[src/rtl/dcache_assoc.sv]
// rtl/dcache_assoc.sv - write-through, no-write-allocate data cache, 1- or 2-way with per-set LRU
module dcache_assoc #(
  parameter int WORD_W         = 16,
  parameter int ADDR_W         = 16,
  parameter int WORDS_PER_LINE = 4,
  parameter int NUM_SETS       = 4,
  parameter int NUM_WAYS       = 2,
  parameter int CNT_W          = 16
) (
  input  logic              clk,
  input  logic              reset,
  input  logic              cpu_read,
  input  logic              cpu_write,
  input  logic [ADDR_W-1:0] cpu_addr,
  input  logic [WORD_W-1:0] cpu_wdata,
  output logic [WORD_W-1:0] cpu_rdata,
  output logic              cpu_done,
  output logic              mem_req,
  output logic              mem_we,
  output logic [ADDR_W-1:0] mem_addr,
  output logic [WORD_W-1:0] mem_wdata,
  input  logic [WORD_W-1:0] mem_rdata,
  input  logic              mem_rvalid,
  input  logic              mem_wack,
  output logic [CNT_W-1:0]  hit_count,
  output logic [CNT_W-1:0]  miss_count
);

  localparam int OFF_W = $clog2(WORDS_PER_LINE);
  localparam int IDX_W = $clog2(NUM_SETS);
  localparam int TAG_W = ADDR_W - OFF_W - IDX_W;

  typedef enum logic [1:0] {S_IDLE, S_FILL, S_WRITE, S_RESP} state_t;

  state_t              state_q;
  logic                valid_q [NUM_WAYS][NUM_SETS];
  logic [TAG_W-1:0]    tag_q   [NUM_WAYS][NUM_SETS];
  logic [WORD_W-1:0]   data_q  [NUM_WAYS][NUM_SETS][WORDS_PER_LINE];
  logic [NUM_SETS-1:0] lru_q;
  logic [ADDR_W-1:0]   req_addr_q;
  logic [WORD_W-1:0]   req_wdata_q;
  logic                vic_q;
  logic [OFF_W-1:0]    cnt_q;

  // In IDLE the live CPU address is looked up; afterwards the captured one is.
  logic [ADDR_W-1:0] look_addr;
  logic [OFF_W-1:0]  look_off;
  logic [IDX_W-1:0]  look_idx;
  logic [TAG_W-1:0]  look_tag;

  assign look_addr = (state_q == S_IDLE) ? cpu_addr : req_addr_q;
  assign look_off  = look_addr[OFF_W-1:0];
  assign look_idx  = look_addr[OFF_W +: IDX_W];
  assign look_tag  = look_addr[ADDR_W-1 -: TAG_W];

  logic hit_any;
  logic hit_way;
  logic victim;

  // Tag compare across the ways of the addressed set.
  always_comb begin
    hit_any = 1'b0;
    hit_way = 1'b0;
    for (int w = 0; w < NUM_WAYS; w++) begin
      if (!hit_any && valid_q[w][look_idx] && (tag_q[w][look_idx] == look_tag)) begin
        hit_any = 1'b1;
        hit_way = 1'(w);
      end
    end
  end

  // Victim selection: lowest invalid way wins, otherwise the LRU way.
  always_comb begin
    victim = (NUM_WAYS == 2) ? lru_q[look_idx] : 1'b0;
    for (int w = NUM_WAYS - 1; w >= 0; w--) begin
      if (!valid_q[w][look_idx]) victim = 1'(w);
    end
  end

  logic              dw_en;
  logic              dw_way;
  logic [OFF_W-1:0]  dw_off;
  logic [WORD_W-1:0] dw_data;

  // Single data-array write port shared by line fills and write hits.
  always_comb begin
    dw_en   = 1'b0;
    dw_way  = vic_q;
    dw_off  = cnt_q;
    dw_data = mem_rdata;
    if (state_q == S_FILL && mem_rvalid) begin
      dw_en = 1'b1;
    end else if (state_q == S_WRITE && mem_wack && hit_any) begin
      dw_en   = 1'b1;
      dw_way  = hit_way;
      dw_off  = look_off;
      dw_data = req_wdata_q;
    end
  end

  // Line data has no reset: validity is carried entirely by valid_q.
  always_ff @(posedge clk) begin
    if (dw_en) data_q[dw_way][look_idx][dw_off] <= dw_data;
  end

  // Controller FSM with registered CPU/memory outputs, tags, valid, LRU and counters.
  always_ff @(posedge clk or posedge reset) begin
    if (reset) begin
      state_q     <= S_IDLE;
      cpu_done    <= 1'b0;
      cpu_rdata   <= '0;
      mem_req     <= 1'b0;
      mem_we      <= 1'b0;
      mem_addr    <= '0;
      mem_wdata   <= '0;
      hit_count   <= '0;
      miss_count  <= '0;
      lru_q       <= '0;
      req_addr_q  <= '0;
      req_wdata_q <= '0;
      vic_q       <= 1'b0;
      cnt_q       <= '0;
      for (int w = 0; w < NUM_WAYS; w++) begin
        for (int s = 0; s < NUM_SETS; s++) begin
          valid_q[w][s] <= 1'b0;
          tag_q[w][s]   <= '0;
        end
      end
    end else begin
      case (state_q)
        S_IDLE: begin
          if (cpu_write) begin
            req_addr_q  <= cpu_addr;
            req_wdata_q <= cpu_wdata;
            mem_req     <= 1'b1;
            mem_we      <= 1'b1;
            mem_addr    <= cpu_addr;
            mem_wdata   <= cpu_wdata;
            state_q     <= S_WRITE;
          end else if (cpu_read) begin
            req_addr_q <= cpu_addr;
            if (hit_any) begin
              cpu_rdata       <= data_q[hit_way][look_idx][look_off];
              lru_q[look_idx] <= ~hit_way;
              if (hit_count != {CNT_W{1'b1}}) hit_count <= hit_count + 1'b1;
              cpu_done        <= 1'b1;
              state_q         <= S_RESP;
            end else begin
              if (miss_count != {CNT_W{1'b1}}) miss_count <= miss_count + 1'b1;
              vic_q                     <= victim;
              valid_q[victim][look_idx] <= 1'b0;
              cnt_q                     <= '0;
              mem_req                   <= 1'b1;
              mem_we                    <= 1'b0;
              mem_addr                  <= {cpu_addr[ADDR_W-1:OFF_W], {OFF_W{1'b0}}};
              state_q                   <= S_FILL;
            end
          end
        end
        S_FILL: begin
          if (mem_rvalid) begin
            if (cnt_q == look_off) cpu_rdata <= mem_rdata;
            if (&cnt_q) begin
              valid_q[vic_q][look_idx] <= 1'b1;
              tag_q[vic_q][look_idx]   <= look_tag;
              lru_q[look_idx]          <= ~vic_q;
              mem_req                  <= 1'b0;
              cpu_done                 <= 1'b1;
              state_q                  <= S_RESP;
            end else begin
              cnt_q    <= cnt_q + 1'b1;
              mem_addr <= {look_addr[ADDR_W-1:OFF_W], cnt_q + 1'b1};
            end
          end
        end
        S_WRITE: begin
          if (mem_wack) begin
            mem_req  <= 1'b0;
            mem_we   <= 1'b0;
            if (hit_any) lru_q[look_idx] <= ~hit_way;
            cpu_done <= 1'b1;
            state_q  <= S_RESP;
          end
        end
        default: begin
          cpu_done <= 1'b0;
          state_q  <= S_IDLE;
        end
      endcase
    end
  end

endmodule

[config.mk]
export PLATFORM = ihp-sg13g2
export DESIGN_NAME = dcache_assoc
export DESIGN_NICKNAME = d
export VERILOG_FILES = /design/src/rtl/dcache_assoc.sv
export SDC_FILE = /design/constraint.sdc
export NUM_CORES = 1
export LEC_CHECK = 0
export BUFFER_PORTS_ARGS = -buffer_cell sg13g2_buf_4
export CAP_MARGIN = 10
export CORE_UTILIZATION = 60
export CTS_CLUSTER_DIAMETER = 150
export CTS_CLUSTER_SIZE = 6
export DETAILED_ROUTE_END_ITERATION = 12
export PLACE_DENSITY = 0.78
export SYNTH_ARGS = -nofsm -noshare
export SYNTH_HDL_FRONTEND = slang
export SYNTH_SLANG_ARGS = --single-unit
[constraint.sdc]
create_clock -name clk -period 5.2 [get_ports clk]
set_input_delay 0.52 -clock clk [delete_from_list [all_inputs] [get_ports clk]]
set_output_delay 0.52 -clock clk [all_outputs]
set_load 0.1 [all_outputs]
* After elaboration in Yosys (flattened, before gate mapping)
Memories as Yosys holds them, arrays and structs flattened. Cells that the tools add are included.
Operators by class: $add $sub $neg 3, multiply operators 0, div/mod/pow operators 0, $lt $le $gt $ge 11, equal/unequal tests 18, shift-type cells 0, multiplexer cells 113, bitwise gates (word level) 12, reduce and logical (&&, ||, !) cells 33
Operators with widths (number):
- $mux 16 | 18
- $mux 256 | 1
- $mux 64 | 3
- $bmux 64 s2 | 1
- $demux 64 s2 | 1
- $bwmux 96 | 1
- $pmux 16 s2 | 2
- $mux 12 | 5
- $bmux 12 s2 | 2
- $demux 48 s1 | 1
- $mux 48 | 1
- $mux 8 | 5
- $reduce_and 6->1 | 6
- $add 16x1->16 const B | 2
- $bmux 16 s2 | 1
- $demux 16 s2 | 1
- $mux 1 | 32
- $mux 4 | 8
- $ne 16x16->1 const B | 2
- $mux 2 | 13
- $demux 12 s2 | 1
- $eq 12x12->1 | 2
- $pmux 8 s2 | 1
- $reduce_and 4->1 | 4
- other kinds (35) | 76
Word-level totals: register bits after elaboration 212, latch bits 0, RAM bits 512, ROM bits 0, memories kept 1
Memories:
- data_q | words 2, width 256, read ports 1, clocked after Yosys merged registers in 0, wr ports 1, RTL line 38 | logic [WORD_W-1:0] data_q [NUM_WAYS][NUM_SETS][WORDS_PER_LINE];

* Longest topological paths before layout
Gate-level depths: netlist of the first run.
depth after elaboration 24, gate-level depth with buffers 22, mapped depth without buffers 11

* Worst setup path before layout of the first run
No wires, ideal clock.
path type input to register, from input cpu_addr[2], to memory data_q[0][213] (netlist name), library setup time 0.118 ns, arrival time 2.454 ns, data required time 5.082 ns, path slack 2.628 ns, stages on the path 19, path buffers 8, path through buf_1 -> nor2b_1 -> mux2_1 -> buf_8 -> buf_8 -> a22oi_1 -> a21o_1 -> nand4_1 -> nor4_2 -> a22oi_1 -> buf_4 -> o21ai_1 -> nor2b_2 -> buf_8 -> buf_16 -> nand3_1 -> buf_4 -> buf_16 -> mux2_1
On the way: longest elaborated chain between the ends 23
RTL lines:
- from (decl) | RTL line 14 | input logic [ADDR_W-1:0] cpu_addr,
- $mux 16 * | RTL line 51 | assign look_addr = (state_q == S_IDLE) ? cpu_addr : req_addr_q;
- $not 2->3 (not written as such) * | RTL line 65, 103
- $bmux 12 s2 | RTL line 65 | if (!hit_any && valid_q[w][look_idx] && (tag_q[w][look_idx] == look_tag)) begin
- $mux 12 (not written as such) (2 in series) | RTL line 65
- $eq 12x12->1 | RTL line 65
- $logic_and 1x1->1 | RTL line 65
- $mux 1 | RTL line 65
- $logic_not 1->1 | RTL line 65
- [... 6 more ...]
- $not 2->3 (not written as such) | RTL line 103 | if (dw_en) data_q[dw_way][look_idx][dw_off] <= dw_data;
- $ge 3x3->1 (not written as such) / $lt 3x1->1 (equally long branches) | RTL line 103
- $logic_and 1x1->1 (not written as such) | RTL line 103
- $mux 16 (not written as such) | RTL line 103
- $demux 16 s2 | RTL line 103
- $mux 64 (not written as such) | RTL line 103
- $demux 64 s2 | RTL line 103
- $mux 256 (not written as such) | RTL line 103
- to (decl) | RTL line 38
Every way passes the cells marked *; elsewhere a longest branch is shown, timed or not. The select of a mux whose other input is x is not followed.

* Worst setup path in the final report of the first run
from register state_q[1], to memory data_q[0][107] (netlist name)
On the way: longest elaborated chain between the ends 24
RTL lines:
- from (decl) | RTL line 35 | state_t state_q;
- from (signal assigned) | RTL line 109 | state_q <= S_IDLE;
- from (signal assigned) | RTL line 139 | state_q <= S_WRITE;
- from (signal assigned) | RTL line 147 | state_q <= S_RESP;
- $logic_not 2->1 | RTL line 51
- $mux 16 | RTL line 51
- $not 2->3 (not written as such) | RTL line 65, 103
- $bmux 12 s2 | RTL line 65
- $mux 12 (not written as such) (2 in series) | RTL line 65
- $eq 12x12->1 | RTL line 65
- $logic_and 1x1->1 | RTL line 65
- $mux 1 | RTL line 65
- [... 7 more ...]
- $not 2->3 (not written as such) | RTL line 103
- $ge 3x3->1 (not written as such) / $lt 3x1->1 (equally long branches) | RTL line 103
- $logic_and 1x1->1 (not written as such) | RTL line 103
- $mux 16 (not written as such) | RTL line 103
- $demux 16 s2 | RTL line 103
- $mux 64 (not written as such) | RTL line 103
- $demux 64 s2 | RTL line 103
- $mux 256 (not written as such) | RTL line 103
Several ways; a longest one is shown, not always the timed one. The select of a mux whose other input is x is not followed.

==> results of run 1 <==
## cells in the final DEF, fill, tap and decap left out
cell type  count
or2_1          4
nand3_1      143
nor2_1        31
nor4_1         5
dfrbpq_1     724
o21ai_1       68
tiehi        512
xnor2_1       23
mux2_1       721
buf_2          9
and3_1         2
nor2b_1       12
xor2_1        12
nor4_2         3
nor2b_2        1
or3_1          2
nand3b_1      32
nand2_1       95
inv_1         20
nand4_1       17
and2_1        23
a22oi_1      322
buf_1        346
a21o_1        24
buf_16       177
buf_4        136
and4_1         4
a21oi_1       88
inv_2          1
nor3_1         9
nand2b_1       4
## sequential cells by signal (all words and copies together) (netlist names), 2 cells and up
name         flops
mem_addr        16
miss_count      16
valid_q          8
cnt_q            2
cpu_rdata       16
req_wdata_q     16
req_addr_q      16
lru_q            4
data_q         512
tag_q           96
hit_count       16
state_q          2
## path summary, 6_finish.rpt
kind                               from              to  slack (ns)  cells after the start
max                          state_q[1]  data_q[0][107]        1.11                     16
min                        hit_count[5]    hit_count[5]        0.29                      1
max reg2reg                  state_q[1]  data_q[0][107]        1.11                     16
min reg2reg                hit_count[5]    hit_count[5]        0.29                      1
max in group asynchronous         reset    cpu_rdata[8]        3.49                      7
min in group asynchronous         reset       tag_q[94]        0.47                      2
## cell type report
type                       instances  area [um2]
clock buffer                     177        8030
tie                              512        3720
clock inverter                     1        7.26
sequential                       724       35500
inverter                          20         109
multi-input combinational       1645       22300
fill                            3864       27600
timing repair buffer             491        4570
## stage by stage
stage               setup slack [ns]  hold WS (ns)
global route                   0.805         0.249
floorplan                      0.881         0.263
finish                          1.11         0.290
global placement                1.06         0.273
detailed placement             0.968         0.277
CTS                             1.15         0.261
## logic make-up (layout without fill, tap and decap cells)
kind of cell              Yosys count  count (layout)
muxes                             721             721
and+or+nand+nor                   387             387
DFF                               724             724
AOI/OAI and AO/OA                 502             502
buffers and inverters             344             689
other                               1             512
xor gates and xnor gates           35              35
## layer usage
layer   part of all wire  routed length (um)  global-route usage  up-vias
Metal4             0.039                4770             0.00496       12
Metal1                 -                   -                   -    11600
Metal5           0.00065                  81                   0        -
Metal2              0.50               62100               0.300    11300
Metal3              0.46               56900               0.209      731
## critical path, delay by kind of cell, from the launching register on
kind / cells / cell delay (ns)
AO/OA/AOI/OAI: 2 / 0.46
buffers and inverters: 7 / 1.56
flip-flops: 1 / 0.24
multiplexers: 3 / 0.55
AND/OR/NAND/NOR: 4 / 1.15
## where the power goes
group | switching, mW | internal, mW
clock | 2.00 | 4.94
combinational | 3.07 | 1.87
sequential | 0.659 | 9.91
total | 5.73 | 16.7
==> metrics.md, run 1 <==
| Metric | Value |
|---|---|
| Final hold violations | 0 |
| Seq/Total Area, Yosys | 0.573 |
| Area delta synth->final | 19.9% |
| CP most frequent cell | buf_1 |
| Reg clk slew, reported paths | roughly 0.020 ns |
| Clk root buf | buf_16 |
| Top cells by area, synth | dfrbpq_1, mux2_1, a22oi_1, nand3_1, buf_1 |
| CP cell instances | or2_1, buf_1, buf_1, mux2_1, buf_1, a21o_1, nand4_1, nor4_2, a22oi_1, nor2_1, buf_1, buf_1, mux2_1, buf_1, buf_1, mux2_1 |
| Startpoint Class | flop |
| Share of cells above drive strength 1 | 0.0916 |
| Critical Path AT | approximately 4.4 ns |
| Outcome | finished with violations |
| Worst Max-Slew Pin Slew | 0.848 ns |
| Antenna violations before repair | 0 |
| Die Width | 356 um |
| Via count | about 24000 |
| First-pass iteration count of the detailed router | 5 |
| Final Cycle Share | 0.787 |
| Mux contribution to synthesized area | 0.211 |
| Port Buffers | ~140 |
| Clk buf depth | 4 |
| Cell Area, Synth | a little over 60000 um2 |
| Syn. warnings | 1 |
| Cts repair resizes | 0 |
| Mapped Avg Cell Area | 22.8 um2 |
| Core area | approximately 100000 um2 |
| Vias per inst | ~6.6 |
| WS Path Type | reg -> reg |
| WL per Instance | 34.7 um |
| Fin util | 0.729 |
| H-tree depth | 5 |
| Placed cell count | 3392 |
| Power Density | approximately 300 nW/um2 |
| Number of max-cap violations | 0 |
| First DRT Iteration DRCs | between 1000 and 1500 |
| Non-filler cells, final | 3570 |
| Peak supply drop | roughly 5.1 mV |
| Tapcells | 0 |
| Yosys top cell by area | dfrbpq_1 |
| Top-count cell post-synth | dfrbpq_1 |
| Xor/xnor share of the synthesized area | 0.00821 |
| Total Wirelength | 124000 um |
| Prevailing post-synth register cell | dfrbpq_1 |
| Row cnt | 84 |
| IO Pins | ~140 |
| Max incr delay on CP | approximately 0.47 ns |
| Antenna diode count | 0 |
| Yosys cell types | 31 |
| Mapped Cells | about 2700 |
| GRT overflow | 0 |
| Crit. End Element | flop |
| Max stage delay cell, worst path | nor2_1 |
| RSZ-0062 raised after global routing | false |
| Total Power | 22.5 mW |
| GRT Total Usage | 0.126 |
| Synth top area share | 0.573 |
| Largest family of logic cells by synthesized area | multiplexers |
| Static leakage | between 2000 and 2500 nW |
| Simple-gate share of the synthesized area | 0.0568 |
| Max-fanout violation count | 1 |
| Detailed Place HPWL | between 90000 and 100000 um |
| Die height | around 360 um |
| Critical path required time | 5.47 ns |
| Yosys reg bits | 724 |
| Count of final max-slew check failures | 0 |
| Worst-path maximum fanout | 8 |
| Final GP Congestion | 0.560 |
| Setup-failing EPs final | 0 |
| Starting density of the core | 0.608 |
| Design area | ~74000 um2 |
| Clk sinks | roughly 720 |
| Clock Skew | approximately 0.01 ns |
| Compound-Gate Fraction of Synth Area | 0.0842 |
| Clock period minus worst slack | slightly above 4 ns |
| Failing checks | max-fanout violations |
| Rel. slew slack | 0.662 |
| Post-CTS Hold Fix Bufs | 0 |
| Vias in the first global route | 24900 |
| Synth cell count leaders | dfrbpq_1, mux2_1, a22oi_1, buf_1, nand3_1 |
| Final net count | about 3600 |
| Setup bufs post-CTS | 0 |
| Min-Delay Path Class | reg -> reg |
| Clock Latency Late Sink | 0.40 ns |
| Area post-placement | ~66000 um2 |
| Global-route wire length before repair | about 190000 um |
| DRC | 0 |
| Setup TNS Final | 0 ns |
| ANT nets after route | 0 |
| Largest net degree at the start of global routing | 17 |
| Fmax | ~240 MHz |
| CTS tree | built |
| Number of CTS-inserted buffers | 170 |
| Die area | roughly 130000 um2 |
Power figures use the tool's default switching activity.
==> run 2: changes to the inputs <==
--- a/config.mk
+++ b/config.mk
@@ -7,11 +7,11 @@
 export LEC_CHECK = 0
 export BUFFER_PORTS_ARGS = -buffer_cell sg13g2_buf_4
 export CAP_MARGIN = 10
-export CORE_UTILIZATION = 60
+export CORE_UTILIZATION = 55
 export CTS_CLUSTER_DIAMETER = 150
 export CTS_CLUSTER_SIZE = 6
 export DETAILED_ROUTE_END_ITERATION = 12
-export PLACE_DENSITY = 0.78
+export PLACE_DENSITY = 0.75
 export SYNTH_ARGS = -nofsm -noshare
 export SYNTH_HDL_FRONTEND = slang
 export SYNTH_SLANG_ARGS = --single-unit
==> constraint.sdc (replaced) <==
create_clock -name clk -period 3.6 [get_ports clk]
set_input_delay 0.36 -clock clk [delete_from_list [all_inputs] [get_ports clk]]
set_output_delay 0.36 -clock clk [all_outputs]
set_load 0.1 [all_outputs]
==> run 2 against run 1 <==
The run still ends with max-fanout violations unresolved. Hold slack worse by 0.14 ns. Core utilization down 5.9 points. Critical path depth up 1. Via count up 0.66%. Count of clock-buffer cells in the layout unchanged. Final area up 0.63%. Setup slack worse by 0.89 ns. Critical path type unchanged. Sequential share of layout area down 0.30 points. Register-to-register slack worse by 0.89 ns. Largest cell class unchanged.
==> metrics.md, run 2 (same netlist as run 1, synthesis figures left out) <==
| Metric | Value |
|---|---|
| Critical Path AT | 3.66 ns |
| Total Power | roughly 32 mW |
| Count of final max-slew check failures | 0 |
| Failing checks | max-fanout violations |
| Clock Skew | approximately 0.012 ns |
| Power Density | between 400 and 500 nW/um2 |
| Outcome | finished with violations |
| Max stage delay cell, worst path | mux2_1 |
| Final net count | about 3700 |
| Critical path required time | around 3.9 ns |
| Clock Latency Late Sink | about 0.40 ns |
| First-pass iteration count of the detailed router | 5 |
| Row cnt | 88 |
| DRC | 0 |
| First DRT Iteration DRCs | roughly 1300 |
| Core area | 111000 um2 |
| Fmax | between 200 and 300 MHz |
| Clk sinks | just over 700 |
| Clk buf depth | 4 |
| Largest register FFs | around 510 |
| Final GP Congestion | about 0.53 |
| Post-CTS Hold Fix Bufs | 0 |
| GRT overflow | 0 |
| Largest Register | data_q |
| Starting density of the core | 0.555 |
| Largest net degree at the start of global routing | 17 |
| Detailed Place HPWL | about 92000 um |
| Worst Max-Slew Pin Slew | between 0.5 and 0.6 ns |
| Static leakage | 2920 nW |
| Total Wirelength | 125000 um |
| Setup TNS Final | 0 ns |
| Wire length on Metal2 | around 64000 um |
| Max-fanout violation count | 1 |
| Flop-to-flop setup slack | roughly 0.21 ns |
| Global-route wire length before repair | between 150000 and 200000 um |
| Hold path cells | 2 |
| ANT nets after route | 0 |
| Commonest non-fill, non-tap cells in the layout | dfrbpq_1, mux2_1, tiehi, buf_1, a22oi_1 |
| Startpoint Class | flop |
| WL per Instance | ~35 um |
| R2r startpoint | state_q[1] |
| Setup-failing EPs final | 0 |
| Metal3 Wirelength | approximately 56000 um |
| Metal4 WL post-DR | just under 5000 um |
| Via count | between 20000 and 25000 |
| CP most frequent cell | buf_1 |
| Final hold violations | 0 |
| Number of max-cap violations | 0 |
| GRT Total Usage | 0.117 |
| Vias per inst | between 6 and 7 |
| Share of cells above drive strength 1 | 0.101 |
| WS Path Type | reg -> reg |
| Hold EP | req_wdata_q[2] |
| Final Cycle Share | 0.940 |
| H-tree depth | 5 |
| Max incr delay on CP | about 0.29 ns |
| Reg clk slew, reported paths | 0.02 ns |
| Min-Delay Startpoint | cpu_wdata[2] |
| CP bufs+invs | 8 |
| Area delta synth->final | 20.7% |
| Tapcells | 0 |
| Crit. End Element | flop |
| Number of CTS-inserted buffers | 170 |
| Port Buffers | about 140 |
| Die height | about 370 um |
| Rel. slew slack | 0.770 |
| Worst hold slack | between 0.15 and 0.2 ns |
| R2r worst-path depth | 17 |
| Worst R2R End | cpu_rdata[9] |
| Min-Delay Path Class | in -> reg |
| CP cell instances | or2_1, mux2_1, buf_1, buf_1, buf_1, buf_1, buf_1, buf_1, buf_1, buf_1, a22oi_1, nand3b_1, nand3_1, o21ai_1, mux2_1, mux2_1, mux2_1 |
| Clk root buf | buf_16 |
| Vias in the first global route | 25100 |
| Commonest non-fill, non-tap cell in the layout | dfrbpq_1 |
| Worst-path maximum fanout | 8 |
| Die Width | around 370 um |
| Crit path max-delay family | buffers and inverters |
| Peak supply drop | 8.18 mV |
| Antenna diode count | 0 |
| Area post-placement | roughly 67000 um2 |
| Clock period minus worst slack | roughly 3.4 ns |
| Antenna violations before repair | 0 |
| IO Pins | 137 |
| CTS tree | built |
| Design area | roughly 75000 um2 |
| Die area | between 100000 and 150000 um2 |
| Largest registers | data_q: 512 flops, tag_q: 96 flops |
-- run 2: changes by cell type in the layout (fill, tap and decap cells not counted) --
cell and delta:
and2_2 +1, inv_1 -1, and2_1 -1, buf_1 +12
buf_2 +28, mux2_2 +1, mux2_1 -1, inv_2 +1
buf_8 +2, buf_4 +5
-- run 2: metrics by stage --
| step | utilization | setup slack (ns) | std cells |
|---|---|---|---|
| global placement | 0.597 | 0.263 | 3429 |
| detailed placement | 0.597 | 0.219 | 3429 |
| CTS | 0.669 | 0.218 | 3607 |
| floorplan | - | 1.19 | 3225 |
| finish | 0.670 | 0.215 | 3617 |
| global route | 0.670 | -0.000184 | 3617 |
-- run 2: metal layers --
| metal | share of wire | vias up | GRT usage |
|---|---|---|---|
| Metal1 | - | 11700 | - |
| Metal3 | 0.45 | 669 | 0.190 |
| Metal5 | 0.0014 | - | 0.000348 |
| Metal4 | 0.039 | 10 | 0.00524 |
| Metal2 | 0.51 | 11400 | 0.280 |
-- run 2: power by group --
part	internal [mW]	switching (mW)
registers	14.3	0.947
clock network	7.14	2.88
logic	2.72	4.44
total	24.2	8.27
-- run 2: cell type report --
class                   instances  area, um2
clock buffers                 177       8030
fillers                      4782      36800
inverters                      20        111
multi-input cells            1645      22300
flip-flops and latches        724      35500
repair buffers                538       5030
tie cells                     512       3720
clock inverters                 1       7.26
-- run 2: worst max-delay path by stage --
stage / slack (ns) / from / cells past startpoint / endpoint
finish: 0.21 / state_q[1] / 17 / cpu_rdata[9]
global route: -0.0002 / state_q[1] / 14 / data_q[0][134]
CTS: 0.22 / state_q[1] / 15 / data_q[1][137]
detailed placement: 0.22 / cpu_addr[3] / 18 / cpu_rdata[9]
global placement: 0.26 / cpu_addr[2] / 16 / data_q[0][202]
floorplan: 1.19 / cpu_addr[2] / 19 / data_q[0][213]
-- run 2: repair_timing --
| action | 4_1_cts | 5_1_grt |
|---|---|---|
| endpoints found under the setup margin | 0 | 46 |
| resized for setup | 0 | 3 |
| setup buffers | 0 | 10 |
==> run 3: changes to the inputs <==
==> constraint.sdc (replaced) <==
create_clock -name clk -period 3.6 [get_ports clk]
set_input_delay 0.18 -clock clk [delete_from_list [all_inputs] [get_ports clk]]
set_output_delay 0.18 -clock clk [all_outputs]
set_load 0.1 [all_outputs]
==> run 3 against run 2 <==
The run still ends with max-fanout violations unresolved. Final area increased by 0.85%. First-iteration DRC count increased by 11%. Clock power about the same. Critical path depth decreased by 1. Via count increased by 0.82%. Sequential power about the same. Power increased by 0.38%. Combinational power increased by 1%. Count of clock-buffer cells in the layout unchanged. Final cell count increased by 0.86%. Non-clock buffer count increased by 31. Core utilization increased by 0.57 points. Highest routed layer unchanged.
==> metrics.md, run 3 (same netlist as run 1, synthesis figures left out) <==
| Metric | Value |
|---|---|
| H-tree depth | 5 |
| WS Path Type | reg -> reg |
| Die Width | roughly 370 um |
| Critical path required time | ~3.9 ns |
| IO Pins | between 100 and 150 |
| GRT Total Usage | 0.119 |
| Min-Delay Path Class | in -> reg |
| Commonest non-fill, non-tap cell in the layout | dfrbpq_1 |
| Starting density of the core | 0.555 |
| Commonest non-fill, non-tap cells in the layout | dfrbpq_1, mux2_1, tiehi, buf_1, a22oi_1 |
| Outcome | finished with violations |
| Clk sinks | around 720 |
| Max stage delay cell, worst path | mux2_1 |
| Port Buffers | about 140 |
| Number of max-cap violations | 0 |
| ANT nets after route | 0 |
| Max-fanout violation count | 1 |
| Reg clk slew, reported paths | approximately 0.02 ns |
| Fmax | 291 MHz |
| Via count | 24100 |
| CP bufs+invs | 5 |
| Die height | approximately 370 um |
| Detailed Place HPWL | approximately 93000 um |
| Final hold violations | 0 |
| Global-route wire length before repair | a little under 200000 um |
| Min-Delay Startpoint | mem_rdata[6] |
| Dpl ws | a little over 0.2 ns |
| Crit. End Element | flop |
| Largest Register | data_q |
| Clock period minus worst slack | around 3.4 ns |
| GRT overflow | 0 |
| Row cnt | just under 90 |
| Final net count | 3696 |
| Vias per inst | 6.60 |
| Die area | 137000 um2 |
| CP cell instances | or2_1, mux2_1, buf_8, buf_1, a22oi_1, a21o_1, nand4_1, nor4_1, a22oi_1, o21ai_1, buf_2, nor2b_2, buf_1, nand3_1, buf_1, mux2_1 |
| Largest net degree at the start of global routing | 17 |
| Area post-placement | 66600 um2 |
| Clock Skew | about 0.011 ns |
| First-pass iteration count of the detailed router | 5 |
| Critical Path AT | approximately 3.7 ns |
| Hold EP | cpu_rdata[6] |
| CTS tree | built |
| Worst Max-Slew Pin Slew | 0.591 ns |
| WL per Instance | between 30 and 40 um |
| Worst Slack Setup Final | 0.168 ns |
| Hold path cells | 3 |
| Count of final max-slew check failures | 0 |
| Static leakage | between 2000 and 3000 nW |
| Crit path max-delay family | simple AND/OR/NAND/NOR gates |
| Failing checks | max-fanout violations |
| Clk root buf | buf_16 |
| Design area | 75300 um2 |
| Clk buf depth | 4 |
| Antenna violations before repair | 0 |
| Vias in the first global route | roughly 25000 |
| Clock Latency Late Sink | approximately 0.4 ns |
| Final Cycle Share | 0.953 |
| Share of cells above drive strength 1 | 0.101 |
| Rel. slew slack | 0.764 |
| DRC | 0 |
| First DRT Iteration DRCs | about 1400 |
| Largest registers | data_q: 512 flops, tag_q: 96 flops |
| R2r startpoint | state_q[1] |
| Number of CTS-inserted buffers | between 150 and 200 |
| Total Wirelength | around 130000 um |
| Peak supply drop | around 7.3 mV |
| Worst R2R End | data_q[0][210] |
| R2r worst-path depth | 16 |
| Max incr delay on CP | around 0.30 ns |
| Largest register FFs | around 510 |
| Core area | 111000 um2 |
| Area delta synth->final | 21.7% |
| CP most frequent cell | buf_1 |
| Setup-failing EPs final | 0 |
| Antenna diode count | 0 |
| Flop-to-flop setup slack | between 0.15 and 0.2 ns |
| Total Power | about 33 mW |
| Final GP Congestion | 0.542 |
| Power Density | between 400 and 500 nW/um2 |
| Startpoint Class | flop |
| Worst-path maximum fanout | 8 |
| Tapcells | 0 |
| Levels on crit path | 16 |
## run 3: changes by cell type in the layout (fill, tap and decap cells not counted), sizes merged
| cell | delta |
|---|---|
| dlygate4sd3 | +33 |
| buf | -2 |
## run 3: cell type report
cell class | instances | area (um2)
Inverter | 20 | 111
Timing Repair Buffer | 569 | 5660
Clock inverter | 1 | 7.26
Clock buffer | 177 | 8030
Multi-Input combinational cell | 1645 | 22300
Sequential cell | 724 | 35500
Fill cell | 4662 | 36100
Tie cell | 512 | 3720
## run 3: layer usage
layer / vias to the layer above / track usage / wire length, um
Metal2: 11500 / 0.293 / 65800
Metal5: - / 0 / 59
Metal1: 11800 / - / -
Metal3: 722 / 0.187 / 56000
Metal4: 9 / 0.00582 / 5180
## run 3: how the worst max path moves through the flow
stage,startpoint,end,slack (ns)
after floorplan,state_q[1],data_q[0][213],1.19
after global placement,state_q[1],data_q[0][8],0.23
after detailed placement,state_q[1],data_q[0][176],0.20
after CTS,state_q[1],data_q[0][176],0.16
after global routing,state_q[1],data_q[0][16],-0.02
final,state_q[1],data_q[0][210],0.17
## run 3: worst reg2reg max path, stage by stage (launching register included)
cell and delay, ns:
dfrbpq_1 0.23, or2_1 0.20, mux2_1 0.30, buf_8 0.13
buf_1 0.16, a22oi_1 0.15, a21o_1 0.14, nand4_1 0.13
nor4_1 0.25, a22oi_1 0.24, o21ai_1 0.13, buf_2 0.12
nor2b_2 0.21, buf_1 0.22, nand3_1 0.20, buf_1 0.29
mux2_1 0.20
## run 3: where the power goes
group / internal, mW / switching [mW]
logic: 2.77 / 4.49
clock network: 7.14 / 2.88
registers: 14.3 / 0.976
## run 3: timing repair
| item | 4_1_cts | 5_1_grt |
|---|---|---|
| hold buffers | 33 | 0 |
| resized for setup | 0 | 10 |
| setup endpoints to repair | 0 | 130 |
| hold endpoints to repair | 39 | 0 |
| setup buffers | 0 | 11 |
## run 3: stage by stage
| step | cells | hold WS (ns) | utilization | setup TNS (ns) |
|---|---|---|---|---|
| 2_1_floorplan | 3225 | 0.263 | - | 0 |
| 3_3_place_gp | 3426 | 0.277 | 0.598 | 0 |
| 3_5_place_dp | 3426 | 0.282 | 0.598 | 0 |
| 4_1_cts | 3637 | 0.0299 | 0.675 | 0 |
| 5_1_grt | 3648 | 0.0213 | 0.676 | -0.196 |
| 6_report | 3648 | 0.0906 | 0.676 | 0 |
